<file path="src/rtl/instr_fetch_buffer.sv">
// Instruction fetch buffer: issues word fetches over a req/ack handshake,
// queues {pc, instr} pairs in a small FIFO and presents the head entry to
// decode. A redirect flushes the queue and restarts fetch at a new PC; a
// request already on the bus is completed and its data discarded.
module instr_fetch_buffer #(
  parameter int unsigned DEPTH    = 4,
  parameter logic [31:0] RESET_PC = 32'h0000_0000
) (
  input  logic                     clk,
  input  logic                     rst,
  output logic                     imem_req,
  output logic [31:0]              imem_addr,
  input  logic                     imem_ack,
  input  logic [31:0]              imem_rdata,
  input  logic                     redirect,
  input  logic [31:0]              redirect_pc,
  output logic                     instr_valid,
  input  logic                     instr_ready,
  output logic [31:0]              instr,
  output logic [31:0]              instr_pc,
  output logic [31:0]              instr_pc_plus4,
  output logic [$clog2(DEPTH):0]   fifo_count
);

  localparam int unsigned PW = $clog2(DEPTH);
  localparam int unsigned CW = PW + 1;
  localparam logic [CW-1:0] DEPTH_C = CW'(DEPTH);

  typedef enum logic [1:0] {
    ST_IDLE = 2'd0,
    ST_WAIT = 2'd1,
    ST_DROP = 2'd2
  } state_t;

  state_t          r_state;
  state_t          w_state_next;
  logic            r_req;
  logic            w_req_next;
  logic [31:0]     r_addr;
  logic [31:0]     w_addr_next;
  logic [31:0]     r_fetch_pc;
  logic [31:0]     w_fetch_pc_next;
  logic [31:0]     w_pc_inc;

  logic [31:0]     r_mem_pc    [DEPTH];
  logic [31:0]     r_mem_instr [DEPTH];
  logic [PW-1:0]   r_rd_ptr;
  logic [PW-1:0]   r_wr_ptr;
  logic [PW-1:0]   w_rd_ptr_next;
  logic [PW-1:0]   w_wr_ptr_next;
  logic [CW-1:0]   r_count;
  logic [CW-1:0]   w_count_next;
  logic [CW-1:0]   w_count_after_pop;
  logic [CW-1:0]   w_count_after_push;

  logic            w_hs;
  logic            w_pop;
  logic            w_push;
  logic            r_valid;
  logic [31:0]     r_instr;
  logic [31:0]     r_instr_pc;
  logic [31:0]     r_instr_pc_plus4;
  logic [31:0]     w_head_pc;
  logic [31:0]     w_head_instr;

  // A handshake only counts while we are actually requesting; a pop needs a valid head and no flush.
  assign w_hs               = r_req & imem_ack;
  assign w_pop              = r_valid & instr_ready & ~redirect;
  assign w_pc_inc           = r_fetch_pc + 32'd4;
  assign w_count_after_pop  = r_count - CW'(w_pop);
  assign w_count_after_push = w_count_after_pop + CW'(1'b1);

  // Fetch FSM: next state, request/address and fetch PC (room check includes the word being accepted).
  always_comb begin
    w_state_next    = r_state;
    w_req_next      = r_req;
    w_addr_next     = r_addr;
    w_fetch_pc_next = r_fetch_pc;
    w_push          = 1'b0;
    if (redirect) begin
      w_fetch_pc_next = {redirect_pc[31:2], 2'b00};
    end else begin
      w_fetch_pc_next = r_fetch_pc;
    end
    case (r_state)
      ST_IDLE: begin
        if (!redirect && (w_count_after_pop < DEPTH_C)) begin
          w_state_next = ST_WAIT;
          w_req_next   = 1'b1;
          w_addr_next  = r_fetch_pc;
        end else begin
          w_req_next   = 1'b0;
        end
      end
      ST_WAIT: begin
        if (redirect) begin
          if (w_hs) begin
            w_state_next = ST_IDLE;
            w_req_next   = 1'b0;
          end else begin
            w_state_next = ST_DROP;
            w_req_next   = 1'b1;
          end
        end else if (w_hs) begin
          w_push          = 1'b1;
          w_fetch_pc_next = w_pc_inc;
          if (w_count_after_push < DEPTH_C) begin
            w_addr_next  = w_pc_inc;
          end else begin
            w_state_next = ST_IDLE;
            w_req_next   = 1'b0;
          end
        end else begin
          w_req_next = 1'b1;
        end
      end
      ST_DROP: begin
        if (w_hs) begin
          w_state_next = ST_IDLE;
          w_req_next   = 1'b0;
        end else begin
          w_req_next   = 1'b1;
        end
      end
      default: begin
        w_state_next = ST_IDLE;
        w_req_next   = 1'b0;
      end
    endcase
  end

  // FIFO pointer/count update and selection of the head entry that will be visible after this edge.
  always_comb begin
    if (redirect) begin
      w_rd_ptr_next = '0;
      w_wr_ptr_next = '0;
      w_count_next  = '0;
    end else begin
      w_rd_ptr_next = r_rd_ptr + PW'(w_pop);
      w_wr_ptr_next = r_wr_ptr + PW'(w_push);
      w_count_next  = w_count_after_pop + CW'(w_push);
    end
    if (w_push && (r_wr_ptr == w_rd_ptr_next)) begin
      w_head_pc    = r_fetch_pc;
      w_head_instr = imem_rdata;
    end else begin
      w_head_pc    = r_mem_pc[w_rd_ptr_next];
      w_head_instr = r_mem_instr[w_rd_ptr_next];
    end
  end

  // State, fetch control, FIFO bookkeeping and registered head outputs.
  always_ff @(posedge clk or posedge rst) begin
    if (rst) begin
      r_state          <= ST_IDLE;
      r_req            <= 1'b0;
      r_addr           <= RESET_PC;
      r_fetch_pc       <= RESET_PC;
      r_rd_ptr         <= '0;
      r_wr_ptr         <= '0;
      r_count          <= '0;
      r_valid          <= 1'b0;
      r_instr          <= 32'h0000_0000;
      r_instr_pc       <= 32'h0000_0000;
      r_instr_pc_plus4 <= 32'h0000_0000;
    end else begin
      r_state    <= w_state_next;
      r_req      <= w_req_next;
      r_addr     <= w_addr_next;
      r_fetch_pc <= w_fetch_pc_next;
      r_rd_ptr   <= w_rd_ptr_next;
      r_wr_ptr   <= w_wr_ptr_next;
      r_count    <= w_count_next;
      r_valid    <= (w_count_next != '0);
      if (!redirect) begin
        r_instr          <= w_head_instr;
        r_instr_pc       <= w_head_pc;
        r_instr_pc_plus4 <= w_head_pc + 32'd4;
      end
    end
  end

  // FIFO storage; contents are only meaningful where the count says so, so no reset is needed.
  always_ff @(posedge clk) begin
    if (w_push) begin
      r_mem_pc[r_wr_ptr]    <= r_fetch_pc;
      r_mem_instr[r_wr_ptr] <= imem_rdata;
    end
  end

  assign imem_req       = r_req;
  assign imem_addr      = r_addr;
  assign instr_valid    = r_valid;
  assign instr          = r_instr;
  assign instr_pc       = r_instr_pc;
  assign instr_pc_plus4 = r_instr_pc_plus4;
  assign fifo_count     = r_count;

endmodule

</file>
<file path="config.mk">
export PLATFORM = asap7
export DESIGN_NAME = instr_fetch_buffer
export DESIGN_NICKNAME = d
export VERILOG_FILES = /design/src/rtl/instr_fetch_buffer.sv
export SDC_FILE = /design/constraint.sdc
export NUM_CORES = 1
export LEC_CHECK = 0
export ABC_AREA = 1
export BUFFER_PORTS_ARGS = -buffer_cell BUFx4_ASAP7_75t_R
export CAP_MARGIN = 20
export CORE_ASPECT_RATIO = 1.4
export CORE_MARGIN = 2
export CORE_UTILIZATION = 61
export CORNER = TC
export CTS_BUF_LIST = BUFx16f_ASAP7_75t_R
export DETAILED_ROUTE_END_ITERATION = 10
export PLACE_DENSITY = 0.93
export SLEW_MARGIN = 20
export SYNTH_ARGS = -nofsm -noshare
export SYNTH_HDL_FRONTEND = slang
export SYNTH_SLANG_ARGS = --single-unit
</file>
<file path="constraint.sdc">
# times in ps, capacitances in fF
create_clock -name clk -period 750 [get_ports clk]
set_input_delay 112.5 -clock clk [delete_from_list [all_inputs] [get_ports clk]]
set_output_delay 112.5 -clock clk [all_outputs]
set_load 10 [all_outputs]
</file>
==> impl_metrics.py, run 1 <==
metrics = {
    "power_and_ir_drop": {
        "finalPower_w": 0.00318,
        "p_int_w": 0.00180,
        "leakage_nw": 284,
        "switching_share_pct": 43.3,
        "ir_drop_v": 0.00334,
        "comb_power_share_pct": 49.6,
        "p_switching_w": 0.00138,
        "pwr-share-clk_pct": 14.8,
        "seq_power_share_pct": 35.6,
        "power_density_nw_per_um2": 8770,
    },
    "worst_hold_path": {
        "min_path_cells": 1,
        "hold_path_class": "register to register",
        "holdCritStartpoint": "imem_addr[16]",
        "holdPathEnd": "imem_addr[16]",
    },
    "place": {
        "gp_congestion": 0.590,
        "portBuffers": 199,
        "dpl_cell_area_um2": 353,
        "place_hpwl_mm": 5.09,
        "dpl_worst_slack_ps": 79.3,
    },
    "global_route": {
        "grt-ovfl-total": 0,
        "grt_usage_pct": 11.7,
        "grt_max_degree": 129,
        "grt_pass1_wl_mm": 11.5,
        "grt_pass1_vias": 21390,
    },
    "yosys": {
        "seq_area_frac_synth_pct": 42.2,
        "synth_area_um2": 329,
        "synthDistinctLibCells": 37,
        "syn_inst": 2514,
        "syn_area_per_cell_um2": 0.131,
        "yosysWarnings": 1,
        "yosys_register_bits": 425,
    },
    "drt": {
        "wl_mm": 7.51,
        "drc": 0,
        "antenna_left": 0,
        "drt_pass1_iterations": 6,
        "vias": 23294,
        "post_drt_via_cell_ratio": 7.81,
        "drtIter0Drc": 582,
        "routedWlPerCell_um": 2.52,
    },
    "clocking": {
        "holdBufCountCts": 0,
        "cts.htree.levels": 1,
        "cts.reportedPaths.clkPinSlew_ps": 23,
        "root_buffer": "BUFx16f",
        "cts_tree": "built",
        "cts_made_buffers": 22,
        "clockBufferDepth": 3,
        "clk_latency_ps": 80,
        "cts.sinks": 425,
        "postCtsSetupBuffers": 0,
        "cts.repair.resized": 0,
    },
    "critical_path": {
        "critPathTopFamily": "simple AND/OR/NAND/NOR gates",
        "r2r_start": "instr_valid",
        "cp-start-kind": "register",
        "crit_arrival_ps": 680,
        "reg2regPathDepth": 16,
        "cp_max_fo": 39,
        "crit_path_max_incr_delay_ps": 89,
        "timing.rr.end": "instr_pc_plus4[17]",
        "crit_buf_inv": 3,
        "crit_chain": "INVx3 -> NAND2x1 -> OAI21x1 -> BUFx3 -> OAI21x1 -> AOI21x1 -> OAI21x1 -> BUFx3 -> NAND2x1 -> NAND2x1 -> NAND2x1 -> NOR2x1 -> NAND2x1 -> NOR2x1 -> XNOR2x1 -> OAI21x1",
        "cp-startpoint": "instr_valid",
        "crit_slowest_cell": "DFFASRHQNx1",
        "cp-end-kind": "register",
        "crit_required_ps": 800,
        "path_class": "register to register",
        "cpMostUsedCell": "NAND2x1",
        "reg2reg_setup_slack_ps": 120,
    },
    "final_layout": {
        "layout_common_cells": "NOR2x1 (493), AO21x1 (465), DFFHQNx1 (256), NAND2x1 (203), INVx1 (200)",
        "final_common_cell": "NOR2x1",
        "final_nets": 2834,
        "final_area_um2": 362,
        "layout-drive-gt1-share_pct": 15.0,
        "diodes": 0,
        "area_growth_pct": 10.2,
    },
    "sta": {
        "timing.final.hold_violations": 0,
        "maxSlewHeadroom_pct": 10.4,
        "timing.fmax_mhz": 1590,
        "setup_viol": 0,
        "fin_skew_ps": 10.9,
        "final.period_utilization_pct": 84.0,
        "worstMarginPinSlew_ps": 287,
        "period_needed_ps": 630,
        "holdWs_ps": 56.2,
        "rsz0062_at_grt": "false",
        "layout_setup_ws_ps": 120,
        "slew_violations": 0,
        "tns_ps": 0,
    },
    "status": {
        "outcome": "finished clean",
    },
    "die": {
        "die-area_um2": 743,
        "die_w_um": 23.6,
        "io_pins": 202,
        "dieHeight_um": 31.5,
        "core_um2": 533,
        "initial_utilization_pct": 61.7,
        "num_rows": 101,
    },
    "job": {
        "maxCapViolCount": 0,
    },
}
## synthesized netlist by cell type
| library cell | number | area share (%) |
|---|---|---|
| XNOR2x2 | 6 | 0.29 |
| BUFx2 | 150 | 3.3 |
| AO21x1 | 465 | 12 |
| TIEHIx1 | 1 | 0.013 |
| NOR3x1 | 7 | 0.34 |
| OAI22x1 | 34 | 1.5 |
| OAI21x1 | 108 | 3.8 |
| BUFx3 | 14 | 0.37 |
| DFFHQNx1 | 256 | 23 |
| INVx2 | 4 | 0.071 |
| AO221x1 | 11 | 0.49 |
| AND3x1 | 26 | 0.69 |
| NAND2x1 | 203 | 5.4 |
| BUFx4f | 7 | 0.25 |
| OR3x1 | 46 | 1.2 |
| AND2x2 | 31 | 0.82 |
| AO22x1 | 5 | 0.20 |
| NOR2x2 | 5 | 0.22 |
| NOR2x1 | 493 | 13 |
| BUFx6f | 3 | 0.13 |
| NAND3x1 | 49 | 2.4 |
| OR4x1 | 5 | 0.16 |
| OA211x2 | 6 | 0.21 |
| AOI21x1 | 60 | 2.1 |
| AND4x1 | 1 | 0.031 |
| OR2x2 | 9 | 0.24 |
| AND5x1 | 2 | 0.071 |
| NAND2x2 | 5 | 0.22 |
| XNOR2x1 | 1 | 0.053 |
| AOI22x1 | 18 | 0.80 |
| XOR2x2 | 26 | 1.3 |
| AO32x1 | 36 | 1.3 |
| INVx3 | 2 | 0.044 |
| DFFASRHQNx1 | 169 | 19 |
| AO31x2 | 1 | 0.071 |
| INVx1 | 201 | 2.7 |
| OA21x2 | 48 | 1.5 |
## worst reg2reg max path, stage delays in order, from the launching register on
cell         delay, ps
DFFASRHQNx1         89
INVx3               21
NAND2x1             17
OAI21x1             28
BUFx3               74
OAI21x1             28
AOI21x1             21
OAI21x1             14
BUFx3               44
NAND2x1             65
NAND2x1             37
NAND2x1             41
NOR2x1              24
NAND2x1             24
NOR2x1              28
XNOR2x1             31
OAI21x1             14
## routing by layer
metal	vias up	global-route usage (%)	part of all wire, %	routed length (um)
M1	8601	-	-	-
M2	12640	24.7	31	2330
M3	1857	26.4	53	4010
M4	196	2.92	13	960
M5	0	2.23	2.9	218
M6	0	0	0	0
M7	-	0	0	0
## per-stage QoR
step	util, %	cells
after floorplan	-	2682
after detailed placement	66.2	2942
after global routing	67.9	2983
after CTS	67.9	2982
after global placement	66.2	2942
final	67.9	2983
## area by class of cell
type	instances	area [um2]
clock buffers	24	7.70
clock inverters	16	1.28
fillers	2402	171
inverters	207	9.24
multi-input cells	1707	167
flip-flops and latches	425	139
well taps	202	5.89
tie cells	169	7.39
repair buffers	233	24.6
## cell families after synthesis
family                    count (synthesis)  share of synthesized area [%]
buffers and inverters                   381                           6.87
AOI/OAI and AO/OA                       792                           24.4
xor gates and xnor gates                 33                           1.61
DFF                                     425                           42.2
and+or+nand+nor                         882                           24.9
other                                     1                         0.0133
## flip-flops by register name (all words and copies together) (netlist names)
signal	flops
fifo_count	3
imem_addr	32
imem_req	1
instr	32
instr_pc	32
instr_pc_plus4	30
instr_valid	1
r_fetch_pc	32
r_mem_instr	128
r_mem_pc	128
r_rd_ptr	2
r_state	2
r_wr_ptr	2
## how the worst max path moves through the flow
| stage | to | slack, ps | depth (start not counted) |
|---|---|---|---|
| final | instr_pc_plus4[17] | 120 | 16 |
| after global routing | instr_pc_plus4[15] | 115 | 16 |
| after CTS | instr_pc_plus4[15] | 138 | 16 |
| after detailed placement | imem_addr[12] | 79 | 11 |
| after global placement | imem_addr[11] | 86 | 11 |
| after floorplan | fifo_count[0] | 177 | 1 |
## power groups by stage
stage | registers [W] | clock network (W) | logic, W
after floorplan | 0.00113 | 0 | 0.00127
after global placement | 0.00114 | 0 | 0.00155
after detailed placement | 0.00115 | 0 | 0.00156
after CTS | 0.00113 | 0.000471 | 0.00157
after global routing | 0.00114 | 0.000489 | 0.00163
final | 0.00113 | 0.000471 | 0.00158
Power figures use the tool's default switching activity.
==> run 2, diff against run 1 <==
ABC_AREA = 0   (was 1)
CORE_UTILIZATION = 60   (was 61)
PLACE_DENSITY = 0.92   (was 0.93)
clock period = 610 ps   (was 750 ps; I/O delays follow)
==> run 2 against run 1 <==
Effect of this change:
- final cell count down 6.5%
- first-iteration DRC count up 10%
- critical path depth down 7
- critical endpoint is now instr_pc_plus4[23]
==> impl_metrics.py, run 2 <==
metrics = {
    "sta": {
        "final.period_utilization_pct": 93.7,
        "layout_setup_ws_ps": 38.3,
        "worstMarginPinSlew_ps": 200,
        "slew_violations": 0,
        "setup_viol": 0,
        "maxSlewHeadroom_pct": 37.5,
        "period_needed_ps": 572,
        "timing.fmax_mhz": 1750,
        "fin_skew_ps": 9.56,
        "timing.final.hold_violations": 0,
        "rsz0062_at_grt": "false",
    },
    "yosys": {
        "synth_most_common_cell": "AO21x1",
        "synth_flop_cell": "DFFHQNx1",
        "synthTopCellsByCount": "AO21x1 (302), DFFHQNx1 (256), INVx1 (223)",
        "synth_top_area_share_pct": 24.1,
        "ys_top_cells_by_area": "DFFHQNx1 (24%), DFFASRHQNx1 (21%), AO21x1 (8.5%), AND2x2 (6.2%), BUFx2 (4.4%)",
        "synthDistinctLibCells": 41,
        "yosysWarnings": 1,
        "yosys_register_bits": 425,
        "syn_inst": 2311,
        "syn_area_per_cell_um2": 0.134,
        "seq_area_frac_synth_pct": 44.7,
        "yosysTopAreaCell": "DFFHQNx1",
        "async_flop_share_pct": 39.8,
        "synth_area_um2": 310,
    },
    "place": {
        "gp_congestion": 0.590,
        "place_hpwl_mm": 5.00,
        "dpl_worst_slack_ps": -8.07,
        "placedCellCount": 2749,
        "portBuffers": 199,
        "dpl_cell_area_um2": 337,
    },
    "die": {
        "die_w_um": 23.2,
        "die-area_um2": 718,
        "dieHeight_um": 30.9,
        "num_rows": 99,
        "core_um2": 511,
        "initial_utilization_pct": 60.7,
        "io_pins": 202,
    },
    "critical_path": {
        "cp-start-kind": "register",
        "cp-end-kind": "register",
        "path_class": "register to register",
        "crit_required_ps": 667,
        "cp_max_fo": 21,
        "crit_arrival_ps": 629,
    },
    "drt": {
        "m4WireLength_um": 959,
        "post_drt_via_cell_ratio": 7.96,
        "antenna_left": 0,
        "wl_mm": 7.20,
        "wl_m3_mm": 3.76,
        "drc": 0,
        "drt-m2-wl_mm": 2.13,
        "drt_pass1_iterations": 4,
        "vias": 22208,
        "routedWlPerCell_um": 2.58,
        "drtIter0Drc": 642,
    },
    "final_layout": {
        "diodes": 0,
        "fin_cells": 2790,
        "layout-drive-gt1-share_pct": 31.3,
        "n_fill_cell": 2270,
        "final_area_um2": 346,
        "top_regs": "r_mem_instr x128, r_mem_pc x128",
        "layout_common_cells": "AO21x1 (302), DFFHQNx1 (256), INVx1 (227), AND2x2 (219), BUFx4 (199)",
        "final_nets": 2645,
        "utilization_pct": 67.7,
        "final_common_cell": "AO21x1",
        "area_growth_pct": 11.5,
    },
    "power_and_ir_drop": {
        "finalPower_w": 0.00374,
        "comb_power_share_pct": 48.7,
        "switching_share_pct": 39.9,
        "p_switching_w": 0.00149,
        "leakage_nw": 293,
        "power_density_nw_per_um2": 10800,
        "p_int_w": 0.00225,
        "seq_power_share_pct": 36.2,
        "pwr-share-clk_pct": 15.1,
        "ir_drop_v": 0.00515,
    },
    "clocking": {
        "holdBufCountCts": 0,
        "clockBufferDepth": 3,
        "cts.reportedPaths.clkPinSlew_ps": 18,
        "cts.sinks": 425,
        "root_buffer": "BUFx16f",
        "cts_tree": "built",
        "postCtsSetupBuffers": 0,
        "cts.repair.resized": 0,
        "cts.htree.levels": 1,
        "cts_made_buffers": 22,
        "clk_latency_ps": 78,
    },
    "status": {
        "outcome": "finished clean",
    },
    "worst_hold_path": {
        "hold_path_class": "input port to async pin",
    },
    "global_route": {
        "grt_use_m2_pct": 24.9,
        "grt_util_m3_pct": 25.8,
        "grt_usage_pct": 11.8,
        "grt_pass1_vias": 20462,
        "grt_pass1_wl_mm": 11.1,
        "busiest_layer": "M3",
        "grt_max_degree": 98,
        "m4_usage_pct": 2.55,
        "grt-ovfl-total": 0,
    },
    "job": {
        "maxCapViolCount": 0,
    },
}
[run 2: cell count changes after synthesis, moves of 38 or more]
cell | previous run | this run
AND2x2 | 31 | 219
NOR2x1 | 493 | 131
NAND2x1 | 203 | 131
AND4x1 | 1 | 43
NAND3x1 | 49 | 1
OAI21x1 | 108 | 21
OA211x2 | 6 | 112
AO21x1 | 465 | 302
BUFx2 | 150 | 188
OR3x1 | 46 | 99
[run 2: worst paths after layout]
path	startpoint	end	slack, ps	depth (start not counted)
worst min-delay path	rst	instr_pc_plus4[10]	42	2
worst max-delay path	r_rd_ptr[0]	instr_pc_plus4[23]	38	9
worst max register to register	r_rd_ptr[0]	instr_pc_plus4[23]	38	9
max in group asynchronous	rst	instr_pc[19]	442	3
min in group clk	redirect_pc[19]	r_fetch_pc[19]	43	2
worst min register to register	r_mem_pc[2][27]	r_mem_pc[2][27]	52	1
[run 2: kinds of logic (layout without fill, tap and decap cells)]
logic type | count (synthesis) | after routing | share of synthesized area, %
flip-flops | 425 | 425 | 44.7
other | 1 | 169 | 0.0141
AND/OR/NAND/NOR | 749 | 749 | 21.6
AO/OA/AOI/OAI | 654 | 654 | 22.5
buffers and inverters | 416 | 529 | 7.69
XOR/XNOR | 66 | 66 | 3.41
[run 2: layer usage]
metal / share of wire [%] / vias up
M3: 52 / 1911
M7: 0.19 / -
M2: 30 / 11988
M1: - / 8092
M4: 13 / 213
M6: 0 / 2
M5: 4.7 / 2
[run 2: power by group through the flow]
stage,sequential [W],clock (W),combinational [W]
6_report,0.00135,0.000564,0.00182
5_1_grt,0.00136,0.000586,0.00188
4_1_cts,0.00135,0.000563,0.00182
3_5_place_dp,0.00138,0,0.00181
3_3_place_gp,0.00137,0,0.00179
2_1_floorplan,0.00135,0,0.00146
[run 2: area by class of cell]
type / count / area [um2] / area share (%)
multi-input combinational: 1469 / 148 / 42.7
clock inverter: 16 / 1.18 / 0.341
tap: 198 / 5.77 / 1.67
tie: 169 / 7.39 / 2.14
inverter: 226 / 10.0 / 2.89
timing repair buffer: 263 / 27.5 / 7.96
sequential: 425 / 139 / 40.1
clock buffer: 24 / 7.70 / 2.22
[run 2: metrics by stage]
| step | hold WS (ps) | TNS (ps) |
|---|---|---|
| after floorplan | 50.5 | 0 |
| final | 42.2 | 0 |
| after detailed placement | 52.1 | -8.07 |
| after CTS | 38.2 | 0 |
| after global routing | 39.4 | 0 |
| after global placement | 51.6 | 0 |
[run 2: critical path: stages (launching register included)]
cell and delay [ps]:
DFFASRHQNx1 71, OR5x1 68, AO21x1 36, AO221x2 68
OA211x2 61, AO21x1 39, OR4x1 79, OR3x2 64
XOR2x2 40, AO21x1 19
==> run 3, diff against run 2 <==
CORE_ASPECT_RATIO = 0.8   (was 1.4)
SKIP_CTS_REPAIR_TIMING = 1   (was default)
==> run 3 against run 2 <==
Effect of this change:
- clock skew shrank 0.61 ps
- final cell count shrank 0.32%
- non-clock buffer count grew 3
- critical path type unchanged
- critical endpoint is now instr_pc_plus4[20]
==> impl_metrics.py, run 3 (synthesis gave the netlist of run 2 again) <==
metrics = {
    "status": {
        "outcome": "finished clean",
    },
    "drt": {
        "drt-m2-wl_mm": 2.20,
        "highest-signal-layer": "M5",
        "vias": 22505,
        "wl_m3_mm": 3.56,
        "drt_pass1_iterations": 7,
        "wl_mm": 7.25,
        "post_drt_via_cell_ratio": 8.09,
        "drtIter0Drc": 556,
        "drc": 0,
        "routedWlPerCell_um": 2.61,
        "antenna_left": 0,
        "m4WireLength_mm": 1.25,
    },
    "die": {
        "core_um2": 506,
        "num_rows": 74,
        "initial_utilization_pct": 61.3,
        "dieHeight_um": 24.3,
        "die_w_um": 29.4,
        "die-area_um2": 716,
        "io_pins": 202,
    },
    "critical_path": {
        "crit_required_ps": 665,
        "critPathTopFamily": "simple AND/OR/NAND/NOR gates",
        "cp-start-kind": "register",
        "crit_slowest_cell": "OR5x1",
        "crit_chain": "OR5x1 -> AO21x1 -> AO221x2 -> AO33x2 -> OR4x1 -> BUFx3 -> OR3x1 -> OR3x1 -> XOR2x2 -> AO21x1",
        "path_class": "register to register",
        "cp-end-kind": "register",
        "cp_max_fo": 18,
        "r2r_start": "instr_valid",
        "crit_arrival_ps": 614,
        "cp-startpoint": "instr_valid",
        "crit_buf_inv": 1,
        "crit_path_max_incr_delay_ps": 74,
    },
    "clocking": {
        "cts.reportedPaths.clkPinSlew_ps": 18,
        "cts_made_buffers": 22,
        "root_buffer": "BUFx16f",
        "clk_latency_ps": 78,
        "cts_tree": "built",
        "cts.sinks": 425,
        "clockBufferDepth": 3,
        "cts.htree.levels": 1,
    },
    "place": {
        "place_hpwl_mm": 4.95,
        "gp_congestion": 0.587,
        "portBuffers": 199,
    },
    "sta": {
        "rsz0062_at_grt": "false",
        "worstMarginPinSlew_ps": 221,
        "timing.fmax_mhz": 1790,
        "tns_ps": 0,
        "setup_viol": 0,
        "timing.final.hold_violations": 0,
        "fin_skew_ps": 8.96,
        "slew_violations": 0,
        "maxSlewHeadroom_pct": 30.9,
        "period_needed_ps": 559,
        "final.period_utilization_pct": 91.6,
    },
    "global_route": {
        "grt_pass1_vias": 20135,
        "grt_usage_pct": 11.8,
        "grt_max_degree": 148,
        "grt_pass1_wl_mm": 11.1,
        "grt-ovfl-total": 0,
    },
    "final_layout": {
        "multi_input_area_um2": 148,
        "n_fill_cell": 2211,
        "regArea_um2": 139,
        "top_regs": "r_mem_instr x128, r_mem_pc x128",
        "final_common_cell": "AO21x1",
        "area_growth_pct": 11.6,
        "final_nets": 2648,
        "layout-drive-gt1-share_pct": 31.4,
        "diodes": 0,
        "layout_common_cells": "AO21x1 (302), DFFHQNx1 (256), INVx1 (224), AND2x2 (219), BUFx4 (199)",
    },
    "worst_hold_path": {
        "hold_path_class": "input port to register",
        "holdCritStartpoint": "redirect_pc[11]",
    },
    "power_and_ir_drop": {
        "ir_drop_v": 0.00524,
        "finalPower_w": 0.00377,
        "power_density_nw_per_um2": 10900,
        "leakage_nw": 294,
    },
    "job": {
        "maxCapViolCount": 0,
    },
}
[run 3: final cells by class]
class / instances / share of cell area (%)
tap: 186 / 1.57
multi-input combinational: 1469 / 42.7
tie: 169 / 2.14
timing repair buffer: 266 / 8.07
clock inverter: 15 / 0.291
sequential: 425 / 40.1
inverter: 226 / 2.89
clock buffer: 25 / 2.32
[run 3: path summary, 6_finish.rpt]
check	endpoint	slack [ps]	depth (start not counted)
setup / recovery	instr_pc_plus4[20]	51	10
hold / removal	r_fetch_pc[11]	43	2
setup reg to reg	instr_pc_plus4[20]	51	10
hold reg to reg	r_mem_pc[1][12]	52	1
max in group asynchronous	r_fetch_pc[16]	398	3
min in group asynchronous	instr[18]	60	2
[run 3: per-stage QoR]
stage	hold WS (ps)	instances	utilization [%]	worst slack [ps]	cell area, um2
global placement	51.7	2740	66.5	18.8	337
floorplan	50.5	2479	-	58.1	318
global route	38.2	2781	68.4	49.5	346
finish	42.9	2781	68.4	51.0	346
detailed placement	52.2	2740	66.5	9.41	337
CTS	36.2	2780	68.3	68.1	346
[run 3: worst reg2reg max path, delay by kind of cell (launching register included)]
family / cells / stage delay, ps
AO/OA/AOI/OAI: 4 / 192
buffers and inverters: 1 / 30
XOR/XNOR: 1 / 35
AND/OR/NAND/NOR: 4 / 209
flip-flops: 1 / 74
[run 3: report_power, final]
part,total (W),internal (W),switching [W]
Clock,0.000581,0.000291,0.000290
Combinational,0.00184,0.000781,0.00105
Sequential,0.00135,0.00120,0.000153
[run 3: per-layer routing]
metal / up-vias / global-route usage, %
M1: 8098 / -
M7: - / 0
M5: 0 / 2.02
M6: 0 / 0
M4: 214 / 4.20
M3: 2096 / 24.4
M2: 12097 / 27.0
